==> src/rtl/sum_uart_sequencer.sv <==
// Purpose : captures two 4-bit operands from asynchronous buttons, keeps their
//           registered sum, and on a transmit request sends the sum to a UART as
//           ASCII ("0"/"1", hex digit, optional CR LF), one byte per busy handshake.
// Ports   : clk, reset (async, active-high); save_a_n/save_b_n/uart_tx_en (async
//           inputs, synchronized); data_input (operand); uart_busy (from UART);
//           tx_data/tx_start (byte + one-cycle strobe to UART); seq_busy, sum_out,
//           overrun (sticky: request arrived while a message was in flight).
module sum_uart_sequencer #(
  parameter int SYNC_STAGES = 2,
  parameter bit SEND_CRLF   = 1'b1
) (
  input  logic       clk,
  input  logic       reset,
  input  logic       save_a_n,
  input  logic       save_b_n,
  input  logic [3:0] data_input,
  input  logic       uart_tx_en,
  input  logic       uart_busy,
  output logic [7:0] tx_data,
  output logic       tx_start,
  output logic       seq_busy,
  output logic [4:0] sum_out,
  output logic       overrun
);

  localparam int         MSG_LEN  = SEND_CRLF ? 4 : 2;
  localparam logic [1:0] LAST_IDX = 2'(MSG_LEN - 1);

  typedef enum logic [2:0] {IDLE, LOAD, SEND, WAIT_HI, WAIT_LO, NEXT} state_t;

  logic [SYNC_STAGES-1:0] sync_a, sync_b, sync_en;
  logic                   prev_a, prev_b, prev_en;
  logic                   en_rise_q;
  logic                   fall_a, fall_b, en_rise;
  logic [3:0]             op_a, op_b;
  state_t                 state;
  logic [4:0]             msg_sum;
  logic [1:0]             idx;

  // Edges are taken between the last synchronizer flop and one extra history flop.
  assign fall_a  = prev_a & ~sync_a[SYNC_STAGES-1];
  assign fall_b  = prev_b & ~sync_b[SYNC_STAGES-1];
  assign en_rise = ~prev_en & sync_en[SYNC_STAGES-1];

  // Synchronizers reset to the inactive level so reset release creates no edge.
  always_ff @(posedge clk or posedge reset) begin
    if (reset) begin
      sync_a    <= '1;
      sync_b    <= '1;
      sync_en   <= '0;
      prev_a    <= 1'b1;
      prev_b    <= 1'b1;
      prev_en   <= 1'b0;
      en_rise_q <= 1'b0;
    end else begin
      sync_a    <= {sync_a[SYNC_STAGES-2:0], save_a_n};
      sync_b    <= {sync_b[SYNC_STAGES-2:0], save_b_n};
      sync_en   <= {sync_en[SYNC_STAGES-2:0], uart_tx_en};
      prev_a    <= sync_a[SYNC_STAGES-1];
      prev_b    <= sync_b[SYNC_STAGES-1];
      prev_en   <= sync_en[SYNC_STAGES-1];
      en_rise_q <= en_rise;
    end
  end

  // Operands and their sum; sum_out trails an operand load by one cycle.
  always_ff @(posedge clk or posedge reset) begin
    if (reset) begin
      op_a    <= 4'h0;
      op_b    <= 4'h0;
      sum_out <= 5'h00;
    end else begin
      if (fall_a) op_a <= data_input;
      if (fall_b) op_b <= data_input;
      sum_out <= {1'b0, op_a} + {1'b0, op_b};
    end
  end

  // Byte i of the message for sum s: bit 4 as '0'/'1', low nibble as uppercase hex, CR, LF.
  function automatic logic [7:0] msg_byte(input logic [4:0] s, input logic [1:0] i);
    logic [7:0] nib;
    nib = {4'h0, s[3:0]};
    case (i)
      2'd0:    msg_byte = {7'b0011000, s[4]};
      2'd1:    msg_byte = (s[3:0] < 4'd10) ? (8'h30 + nib) : (8'h37 + nib);
      2'd2:    msg_byte = 8'h0D;
      default: msg_byte = 8'h0A;
    endcase
  endfunction

  always_ff @(posedge clk or posedge reset) begin
    if (reset) begin
      state    <= IDLE;
      tx_data  <= 8'h00;
      tx_start <= 1'b0;
      seq_busy <= 1'b0;
      msg_sum  <= 5'h00;
      idx      <= 2'd0;
      overrun  <= 1'b0;
    end else begin
      tx_start <= 1'b0;
      if (en_rise_q && state != IDLE) overrun <= 1'b1;
      case (state)
        IDLE: begin
          if (en_rise_q) begin
            state    <= LOAD;
            seq_busy <= 1'b1;
          end
        end
        LOAD: begin
          // Snapshot so operand loads during transmission cannot change the message.
          msg_sum <= sum_out;
          idx     <= 2'd0;
          state   <= SEND;
        end
        SEND: begin
          if (!uart_busy) begin
            tx_data  <= msg_byte(msg_sum, idx);
            tx_start <= 1'b1;
            state    <= WAIT_HI;
          end
        end
        WAIT_HI: if (uart_busy)  state <= WAIT_LO;
        WAIT_LO: if (!uart_busy) state <= NEXT;
        NEXT: begin
          if (idx == LAST_IDX) begin
            state    <= IDLE;
            seq_busy <= 1'b0;
          end else begin
            idx   <= idx + 2'd1;
            state <= SEND;
          end
        end
        default: state <= IDLE;
      endcase
    end
  end

endmodule

==> config.mk <==
export PLATFORM = ihp-sg13g2
export DESIGN_NAME = sum_uart_sequencer
export DESIGN_NICKNAME = d
export VERILOG_FILES = /design/src/rtl/sum_uart_sequencer.sv
export SDC_FILE = /design/constraint.sdc
export NUM_CORES = 1
export LEC_CHECK = 0
export BUFFER_PORTS_ARGS = -buffer_cell sg13g2_buf_2
export CORE_MARGIN = 20
export CORE_UTILIZATION = 60
export DETAILED_ROUTE_END_ITERATION = 10
export PLACE_DENSITY_LB_ADDON = 0.25
export SKIP_CTS_REPAIR_TIMING = 1
export SKIP_LAST_GASP = 1
export SLEW_MARGIN = 20
export SYNTH_ARGS = -nofsm -noshare
export SYNTH_HDL_FRONTEND = slang
export SYNTH_SLANG_ARGS = --single-unit
==> constraint.sdc <==
create_clock -name clk -period 2.6 [get_ports clk]
set_clock_uncertainty 0.1 [all_clocks]
set_input_delay 0.52 -clock clk [delete_from_list [all_inputs] [get_ports clk]]
set_output_delay 0.52 -clock clk [all_outputs]
set_load 0.01 [all_outputs]
# Word level (Yosys, flattened, before mapping)
# Cells that the tools add are included.
dict set report op_classes {
  bitwise 7
  reduce_logical 10
  n_mux 15
  n_lt_le_gt_ge 1
  div_mod_pow 0
  n_eq_ne 14
  n_shift 0
  addsub 4
  n_mul 0
}
# op n
set op_table {}
lappend op_table {{$pmux W7 S3} 1}
lappend op_table {{$pmux W3 S6} 1}
lappend op_table {{$add A6 B4 Y7 const A} 2}
lappend op_table {{$mux W3} 4}
lappend op_table {{$ne A2 B2 Y1 const B} 6}
lappend op_table {{$mux W7} 1}
lappend op_table {{$eq A3 B2 Y1 const B} 2}
lappend op_table {{$eq A3 B3 Y1 const B} 2}
lappend op_table {{$add A4 B4 Y5} 1}
lappend op_table {{$eq A2 B2 Y1 const B} 2}
lappend op_table {{$lt A4 B4 Y1 const B} 1}
lappend op_table {{$mux W1} 4}
lappend op_table {{$mux W2} 2}
lappend op_table {{$not A1 Y1} 4}
lappend op_table {{$pmux W2 S2} 1}
lappend op_table {{$reduce_and A2 Y1} 2}
lappend op_table {{$reduce_and A4 Y1} 1}
lappend op_table {{$reduce_bool A2 Y1} 2}
lappend op_table {{$and A1 B1 Y1} 3}
lappend op_table {{$eq A3 B1 Y1 const B} 1}
lappend op_table {{$logic_not A3 Y1} 1}
lappend op_table {{$reduce_and A3 Y1} 1}
lappend op_table {{$reduce_bool A3 Y1} 1}
lappend op_table {{$add A2 B1 Y2 const B} 1}
lappend op_table {{4 further kinds} 4}
dict set report totals {
  ramBits 0
  output_inout_bits 16
  wordCells 68
  latch_bits 0
  romBits 0
  reg_bits 44
  n_memories 0
}

# Logic depth before layout (Yosys ltp)
# Gate-level depths: netlist of run 1.
dict set report logic_depth {
  word_depth 3
  mapped_depth 5
  ltp_nobuf 4
}

# Worst setup path after synthesis of run 1
# Ideal clock, no wire load.
dict set report synth_timing {
  path_type {in2reg}
  start {input uart_busy}
  end {register tx_data[0]}
  slack_ps 1445
  path_stages 2
  arrival_time_ps 933
  path_buffers 0
  cell_sequence {nor3_2 -> mux2_1}
}
dict set report synth_via {
  elab_chain_len 2
}
# element line
set synth_rtl {}
lappend synth_rtl {{start, declared} 18} ;# input logic uart_busy,
lappend synth_rtl {{$not A1 Y1 (no source line)} --}
lappend synth_rtl {{$reduce_and A2 Y1 (no source line)} --}
lappend synth_rtl {{end signal, assigned} 118} ;# tx_data <= msg_byte(msg_sum, idx);
lappend synth_rtl {{end, declared} 19} ;# output logic [7:0] tx_data,
# No other way between the ends.
# A chain may end at the register's enable or synchronous reset.

==> results of run 1 <==
## power groups by stage
stage	registers [mW]	logic [mW]	clock network [mW]
2_1_floorplan	1.17	0.246	0
3_3_place_gp	1.17	0.337	0
3_5_place_dp	1.18	0.348	0
4_1_cts	1.17	0.349	0.282
5_1_grt	1.18	0.381	0.309
6_report	1.17	0.345	0.274
## kinds of logic after synthesis
family | count (synthesis)
flops | 42
simple gates | 40
compound gates | 26
mux | 15
buf+inv | 13
xor+xnor | 7
other cells | 1
## sequential cells by signal, indices dropped and copies added (netlist names), 2 cells and up
signal   count
sync_a       2
state        3
msg_sum      5
tx_data      6
sync_b       2
op_a         4
op_b         4
sum_out      5
sync_en      2
idx          2
## worst min path at each step
stage | startpoint | end
floorplan | sync_a[0] | sync_a[1]
CTS | sync_en[0] | sync_en[1]
detailed placement | sync_en[0] | sync_en[1]
global route | sync_a[0] | sync_a[1]
global placement | sync_a[0] | sync_a[1]
finish | sync_a[0] | sync_a[1]
## area by class of cell
| class | count | area [sq um] |
|---|---|---|
| Inverter | 10 | 54.43 |
| Timing Repair Buffer | 33 | 283.0 |
| Clock buffer | 9 | 130.6 |
| Tie cell | 1 | 7.258 |
| Sequential cell | 42 | 2058 |
| Fill cell | 218 | 1363 |
| Clock inverter | 6 | 32.66 |
| Multi-Input combinational cell | 88 | 970.7 |
## per-stage QoR
stage          std cells  hold slack (ns)  setup slack, ns  total power [mW]
6_report             189          0.09521            1.429             1.784
5_1_grt              189          0.09956            1.379             1.870
4_1_cts              189          0.09651            1.431             1.798
3_5_place_dp         174          0.08504            1.203             1.525
3_3_place_gp         174          0.08468            1.223             1.505
2_1_floorplan        144          0.08358            1.040             1.416
## cells in the mapped netlist (all sizes together), types with 3 or more instances
| cell | instances |
|---|---|
| nor2 | 9 |
| o21ai | 10 |
| xnor2 | 4 |
| buf | 3 |
| and2 | 3 |
| inv | 10 |
| dfrbpq | 42 |
| nand2b | 6 |
| a21oi | 13 |
| nand2 | 9 |
| nand3 | 5 |
| xor2 | 3 |
| mux2 | 15 |
| nor2b | 5 |
## per-layer routing
metal,wire [um],vias to the layer above,GRT usage
Metal4,24,0,0
Metal3,1821,8,0.07790
Metal2,2545,483,0.1373
Metal1,-,610,-
Metal5,0,-,0
==> run metrics, run 1 <==
most frequent cells in the layout dfrbpq_1, buf_2, inv_1; die height 112.5 um; P_sw 0.3893 mW; Placer Congestion 0.4833; Finish-stage setup viols 0; r2r worst-path depth 4; Die Wd 112.5 um; maximum number of pins on one net before global-route repair 9; Final period util 0.4506; Slew Viols, Final 0; RSZ-0062 raised after global routing false; WP data required 2.54 ns; TAP cells 0; core area 4899 sq um; multiplexer share of the synthesized area 0.08641; cell area after placement 3373 sq um; Syn Inst Count 144; # nets final 195; Min-Delay Path Depth 0; Slew headroom 0.8803; RR Endpoint tx_data[1]; top-area cell type share of the netlist area 0.6532; Util after Layout 0.7219; synthesized area 3150 sq um; Initial Utilization 0.6430; initial antenna violation count 0; Hold WC Path Type flop to flop; max cap viols 0; Worst Setup Start Kind primary input; simple-gate portion of the synthesized area 0.1112; total gr overflow 0; Root Driver buf_4; status completed; post-synthesis sequential area ratio 0.6532; Clk pin slew, worst setup/hold paths 0.04 ns; die area 12650 sq um; final WL 4.390 mm; Clock Latency Late Sink 0.22 ns; Max stage delay on crit path 0.25 ns; Slew @ Worst Pin 0.3002 ns; most common cell after layout, fill and taps aside dfrbpq_1; XOR/XNOR Fraction of Synth Area 0.03226; DRT Pass-1 Iters 4; Worst Setup SP reset; # port buffers 24; CP max FO 8; Yosys reg bits 42; Max clock buf depth 2; Vias 1101; reg-to-reg slack, setup 1.55 ns; Pleak 105.5 nW; global-route wire length before repair 7.020 mm; drt drc 0; CTS sink count 42; area leader, netlist dfrbpq_1; H-Tree Level Count 3; YS warnings 1; Critical Path, Cell by Cell buf_2 -> inv_1 -> buf_1 -> buf_1; share of layout cells above drive strength 1 0.1905; Compound-Gate Fraction of Synth Area 0.07833; min Tclk post-route 1.171 ns; WP buf/inv 4; critical-path cell with the highest stage delay buf_1; post-route setup TNS 0 ns; sw frac 0.2182; clock power share 0.154; Total GRT Usage 0.05186; Via density 5.825; total CTS buffers 9; DRT iter0 DRCs 101; crit end category async pin; row count 18; main combinational cell family by area after synthesis simple AND/OR/NAND/NOR gates; Critical Path Stages 4; I/O Pins 26; Routed Antenna Nets 0; CP dominant cell by count buf_1; Max Fclk 0.8536 GHz; Distinct cells, synth 24; pins over their fanout limit 0; Seq pwr share 0.653; ranking of synthesized cells by area dfrbpq_1, mux2_1, a21oi_1; area delta synth->final 12.27%; synthesized area per cell 21.87 sq um; CTS tree done; DR WL/cell 23.23 um; vias in the first global route 1130; Gate power share 0.193; CP top delay family buffers and inverters; Primary FF master, synth dfrbpq_1; Syn Nets 154; Worst VDD drop 3.041 mV; Worst Setup EP tx_data[2]; Cell Int Power 1.395 mW; post-route cell area 3536 sq um; Pwr per Cell Area 504.6 nW/um^2; Inserted Diodes 0; Final Hold Viols 0; R2R Path Start msg_sum[3]; CP Class primary input to async pin; WP data arrival 1.11 ns; Detail Placement HPWL 3.350 mm
No activity file was read; power rests on OpenSTA's default activity.
==> inputs of run 2 (changes only) <==
--- a/config.mk
+++ b/config.mk
@@ -6,8 +6,9 @@
 export NUM_CORES = 1
 export LEC_CHECK = 0
 export BUFFER_PORTS_ARGS = -buffer_cell sg13g2_buf_2
+export CORE_ASPECT_RATIO = 0.7
 export CORE_MARGIN = 20
-export CORE_UTILIZATION = 60
+export CORE_UTILIZATION = 55
 export DETAILED_ROUTE_END_ITERATION = 10
 export PLACE_DENSITY_LB_ADDON = 0.25
 export SKIP_CTS_REPAIR_TIMING = 1
==> constraint.sdc (replaced) <==
create_clock -name clk -period 1.2 [get_ports clk]
set_clock_uncertainty 0.1 [all_clocks]
set_input_delay 0.24 -clock clk [delete_from_list [all_inputs] [get_ports clk]]
set_output_delay 0.24 -clock clk [all_outputs]
set_load 0.01 [all_outputs]
==> run 2 against run 1 <==
Effect of this change:
- setup slack worse by 1.3 ns
- sequential power rose by 120%
- first-iteration DRC count fell by 54%
- sequential cell count unchanged
- critical endpoint is now tx_data[3]
- largest cell class unchanged
==> run metrics, run 2 (same netlist as run 1, synthesis figures left out) <==
status completed; reg-to-reg slack, setup 0.16 ns (-1.39 ns); share of layout cells above drive strength 1 0.2000 (+0.009524); Max Fclk 0.9654 GHz; core area 5458 sq um (+11%); register area 2058 sq um (unchanged); Slew @ Worst Pin 0.2721 ns (-0.02817 ns); RSZ-0062 raised after global routing false; TAP cells 0 (unchanged); pre-CTS setup slack 0.1679 ns (-1.035 ns); maximum number of pins on one net before global-route repair 9 (unchanged); R2R Path Start state[1]; Vias 1115 (+1.3%); fill cell count 250 (+15%); r2r worst-path depth 5 (+1); Routed Antenna Nets 0 (unchanged); most common cell after layout, fill and taps aside dfrbpq_1; Min-Delay Path Depth 2 (+2); Slew headroom 0.8915 (+0.01123); row count 16 (-2); fin worst setup slack 0.1641 ns (-1.264 ns); post-route setup TNS 0 ns (unchanged); RR Endpoint tx_data[3]; final WL 4.283 mm (-2.4%); total CTS buffers 9 (unchanged); Placer Congestion 0.5166 (+6.9%); Slew Viols, Final 0 (unchanged); Top Registers tx_data x6, msg_sum x5, sum_out x5; Die Wd 130.5 um (+16%); worst hold start save_a_n; Clock Latency Late Sink 0.22 ns (about the same); Top reg by flops tx_data; Final Hold Viols 0 (unchanged); global-route wire length before repair 7.005 mm (-0.21%); area of the multi-input gates 970.7 sq um (unchanged); Clk pin slew, worst setup/hold paths 0.05 ns (about the same); H-Tree Level Count 3 (unchanged); vias in the first global route 1148 (+1.6%); total gr overflow 0 (unchanged); DRT Pass-1 Iters 4 (unchanged); max reg flops 6 (unchanged); Placed Instances 178 (+2.3%); die height 103.3 um (-8.1%); hold path endpoint sync_a[0]; pins over their fanout limit 0 (unchanged); Detail Placement HPWL 3.190 mm (-4.8%); Finish-stage setup viols 0 (unchanged); drt drc 0 (unchanged); area delta synth->final 14.57%; CP max FO 8 (unchanged); max cap viols 0 (unchanged); # nets final 201 (+3.1%); CTS sink count 42 (unchanged); DR WL/cell 21.96 um (-5.4%); Total GRT Usage 0.04836 (-0.003501); crit end category flop; Hold WC Path Type primary input to flop; CTS tree done; Pwr per Cell Area 1072 nW/um^2 (+110%); WP data required 1.20 ns (-1.34 ns); # port buffers 24 (unchanged); WP data arrival 1.03 ns (-0.08 ns); die area 13480 sq um (+6.6%); Inserted Diodes 0 (unchanged); Pleak 139.5 nW (+32%); Metal2 WL 2.417 mm (-5.0%); Worst VDD drop 5.308 mV (+75%); DRT iter0 DRCs 46 (-54%); min Tclk post-route 1.036 ns; Final period util 0.8632; Post-Layout Cell Count 195 (+3.2%); Initial Utilization 0.5771 (-0.06584); Max clock buf depth 2 (unchanged); worst hold slack 0.02046 ns (-0.07475 ns); Via density 5.718 (-1.8%); Worst Setup Start Kind flop; Metal4 routed WL 66 um (+180%); Root Driver buf_4; I/O Pins 26 (unchanged); Metal3 routed WL 1.799 mm (-1.2%); most frequent cells in the layout dfrbpq_1, buf_2, inv_1, mux2_1, a21oi_1; initial antenna violation count 0 (unchanged); CP Class flop to flop
## run 2: cell count changes in the layout (fill, tap and decap cells not counted), sizes merged
| cell | delta |
|---|---|
| dlygate4sd3 | +2 |
| buf | +4 |
## run 2: cell type report
cell class | count | area share
clock inverters | 6 | 0.009050
clock buffers | 9 | 0.03620
inverters | 10 | 0.01559
flip-flops and latches | 42 | 0.5701
tie cells | 1 | 0.002011
repair buffers | 39 | 0.09804
multi-input cells | 88 | 0.2690
## run 2: worst max path at each step
stage	cells after the start	endpoint	startpoint
after floorplan	4	tx_data[0]	state[2]
after global placement	5	tx_data[3]	uart_busy
after detailed placement	5	tx_data[2]	uart_busy
after CTS	5	tx_data[3]	state[1]
after global routing	5	tx_data[3]	state[1]
final	5	tx_data[3]	state[1]
## run 2: through the flow
stage	total power, mW	area (sq um)	util
after floorplan	3.067	3152	-
after global placement	3.258	3413	0.6253
after detailed placement	3.297	3413	0.6253
after CTS	3.896	3576	0.6553
after global routing	4.062	3609	0.6612
final	3.868	3609	0.6612
## run 2: critical path, cell delays in order, from the launching register on
cell	delay, ns
dfrbpq_1	0.25
nand2b_2	0.08
nor3_2	0.23
buf_1	0.15
nor2_1	0.04
a21oi_1	0.06
## run 2: where the power goes
part	switching (mW)	internal, mW
sequential	0.175	2.34
clock	0.308	0.290
combinational	0.355	0.396
total	0.838	3.03
## run 2: layer usage
metal / vias to the layer above / track usage / part of all wire
Metal5: - / 0 / 0
Metal4: 0 / 0 / 0.015
Metal3: 18 / 0.07074 / 0.42
Metal2: 484 / 0.1313 / 0.56
Metal1: 613 / - / -
==> inputs of run 3 (changes only) <==
--- a/config.mk
+++ b/config.mk
@@ -6,11 +6,12 @@
 export NUM_CORES = 1
 export LEC_CHECK = 0
 export BUFFER_PORTS_ARGS = -buffer_cell sg13g2_buf_2
+export CAP_MARGIN = 20
 export CORE_ASPECT_RATIO = 0.7
 export CORE_MARGIN = 20
 export CORE_UTILIZATION = 55
 export DETAILED_ROUTE_END_ITERATION = 10
-export PLACE_DENSITY_LB_ADDON = 0.25
+export PLACE_DENSITY = 0.8
 export SKIP_CTS_REPAIR_TIMING = 1
 export SKIP_LAST_GASP = 1
 export SLEW_MARGIN = 20
==> run 3 against run 2 <==
Effect of this change:
- count of clock-buffer cells in the layout unchanged
- first-iteration DRC count fell by 17%
- combinational power grew 0.7%
- total power up 0.23%
- non-clock buffer count fell by 3
- via count increased by 0.27%
- final cell count fell by 1.5%
- sequential power barely moved
- largest cell class unchanged
==> run metrics, run 3 (same netlist as run 1, synthesis figures left out) <==
Hold WC Path Type primary input to flop; Slew @ Worst Pin 0.2700 ns (-0.002029 ns); Detail Placement HPWL 3.173 mm (-0.54%); Final Hold Viols 0 (unchanged); worst hold slack 0.02440 ns (+0.003941 ns); post-route setup TNS 0 ns (unchanged); Worst Setup Start Kind flop; H-Tree Level Count 3 (unchanged); Initial Utilization 0.5771 (unchanged); Metal2 usage 0.1274 (-0.003913); Finish-stage setup viols 0 (unchanged); total CTS buffers 9 (unchanged); Slew Viols, Final 0 (unchanged); DRT Pass-1 Iters 4 (unchanged); row count 16 (unchanged); RSZ-0062 raised after global routing false; DRT iter0 DRCs 38 (-17%); max cap viols 0 (unchanged); most common cell after layout, fill and taps aside dfrbpq_1; area delta synth->final 14.23%; post-route cell area 3598 sq um (-0.30%); pins over their fanout limit 0 (unchanged); Final period util 0.8477 (-0.01556); Util after Layout 0.6592 (-0.001995); WP data required 1.21 ns (about the same); initial antenna violation count 0 (unchanged); WP data arrival 1.03 ns (about the same); core area 5458 sq um (unchanged); die height 103.3 um (unchanged); Root Driver buf_4; global-route wire length before repair 7.056 mm (+0.73%); Inserted Diodes 0 (unchanged); Post-Layout Cell Count 192 (-1.5%); Metal3 Use GR 0.07178 (+0.001037); Placed Instances 175 (-1.7%); Top Registers tx_data x6, msg_sum x5, sum_out x5; Total GRT Usage 0.04783 (-0.0005273); Pwr per Cell Area 1078 nW/um^2 (+0.53%); Top reg by flops tx_data; Max clock buf depth 2 (unchanged); Clk pin slew, worst setup/hold paths 0.04 ns (about the same); most frequent cells in the layout dfrbpq_1, buf_2, inv_1, mux2_1, a21oi_1; Vias 1118 (+0.27%); status completed; I/O Pins 26 (unchanged); TAP cells 0 (unchanged); maximum number of pins on one net before global-route repair 9 (unchanged); final WL 4.312 mm (+0.68%); max reg flops 6 (unchanged); Metal4 Usage GRT 0 (unchanged); share of layout cells above drive strength 1 0.2083 (+0.008333); DR WL/cell 22.46 um (+2.3%); Max Fclk 0.9831 GHz (+1.8%); Via density 5.823 (+1.8%); gr busiest metal Metal2; CTS sink count 42 (unchanged); CP Class flop to flop; total gr overflow 0 (unchanged); CTS tree done; cell area after placement 3402 sq um (-0.32%); min Tclk post-route 1.017 ns (-0.01867 ns); crit end category flop; Clock Latency Late Sink 0.23 ns (about the same); Worst VDD drop 7.365 mV (+39%); Pleak 142.4 nW (+2.1%); Die Wd 130.5 um (unchanged); die area 13480 sq um (unchanged); Routed Antenna Nets 0 (unchanged); Placer Congestion 0.5214 (+0.93%); CP max FO 4 (-4); vias in the first global route 1140 (-0.70%); fill cell count 245 (-2.0%); Slew headroom 0.8923 (about the same); drt drc 0 (unchanged); # nets final 198 (-1.5%); # port buffers 24 (unchanged)
[run 3: report_power, final]
| group | internal (mW) | switching [mW] |
|---|---|---|
| registers | 2.34 | 0.177 |
| logic | 0.397 | 0.360 |
| clock network | 0.290 | 0.309 |
[run 3: area by class of cell]
class,count,area [sq um],area share
tie cells,1,7.258,0.002017
clock inverters,6,32.66,0.009077
flip-flops and latches,42,2058,0.5719
inverters,10,56.25,0.01563
clock buffers,9,130.6,0.03631
repair buffers,36,342.9,0.09531
multi-input cells,88,970.7,0.2698
[run 3: layer usage]
| metal | routed length, um | share of wire | up-vias |
|---|---|---|---|
| Metal1 | - | - | 610 |
| Metal2 | 2347 | 0.54 | 489 |
| Metal3 | 1867 | 0.43 | 19 |
| Metal4 | 98 | 0.023 | 0 |
| Metal5 | 0 | 0 | - |
[run 3: worst max-delay path, cell delays in order (launching register included)]
cell and delay, ns:
dfrbpq_1 0.22, nor2b_1 0.19, mux2_1 0.20, a21oi_1 0.09, mux2_1 0.10
[run 3: worst paths after layout]
path | to | cells after the start | start | slack (ns)
setup / recovery | tx_data[1] | 4 | msg_sum[3] | 0.18
hold / removal | sync_a[0] | 2 | save_a_n | 0.02
setup reg to reg | tx_data[1] | 4 | msg_sum[3] | 0.18
hold reg to reg | sync_en[1] | 0 | sync_en[0] | 0.09
max in group asynchronous | op_a[0] | 3 | reset | 0.54
min in group asynchronous | sync_en[1] | 2 | reset | 0.18
[run 3: per-stage QoR]
| step | total power, mW | setup WS [ns] |
|---|---|---|
| after global routing | 4.077 | 0.1039 |
| after detailed placement | 3.301 | 0.2005 |
| after global placement | 3.254 | 0.2305 |
| after floorplan | 3.067 | 0.1883 |
| after CTS | 3.914 | 0.1817 |
| final | 3.877 | 0.1828 |
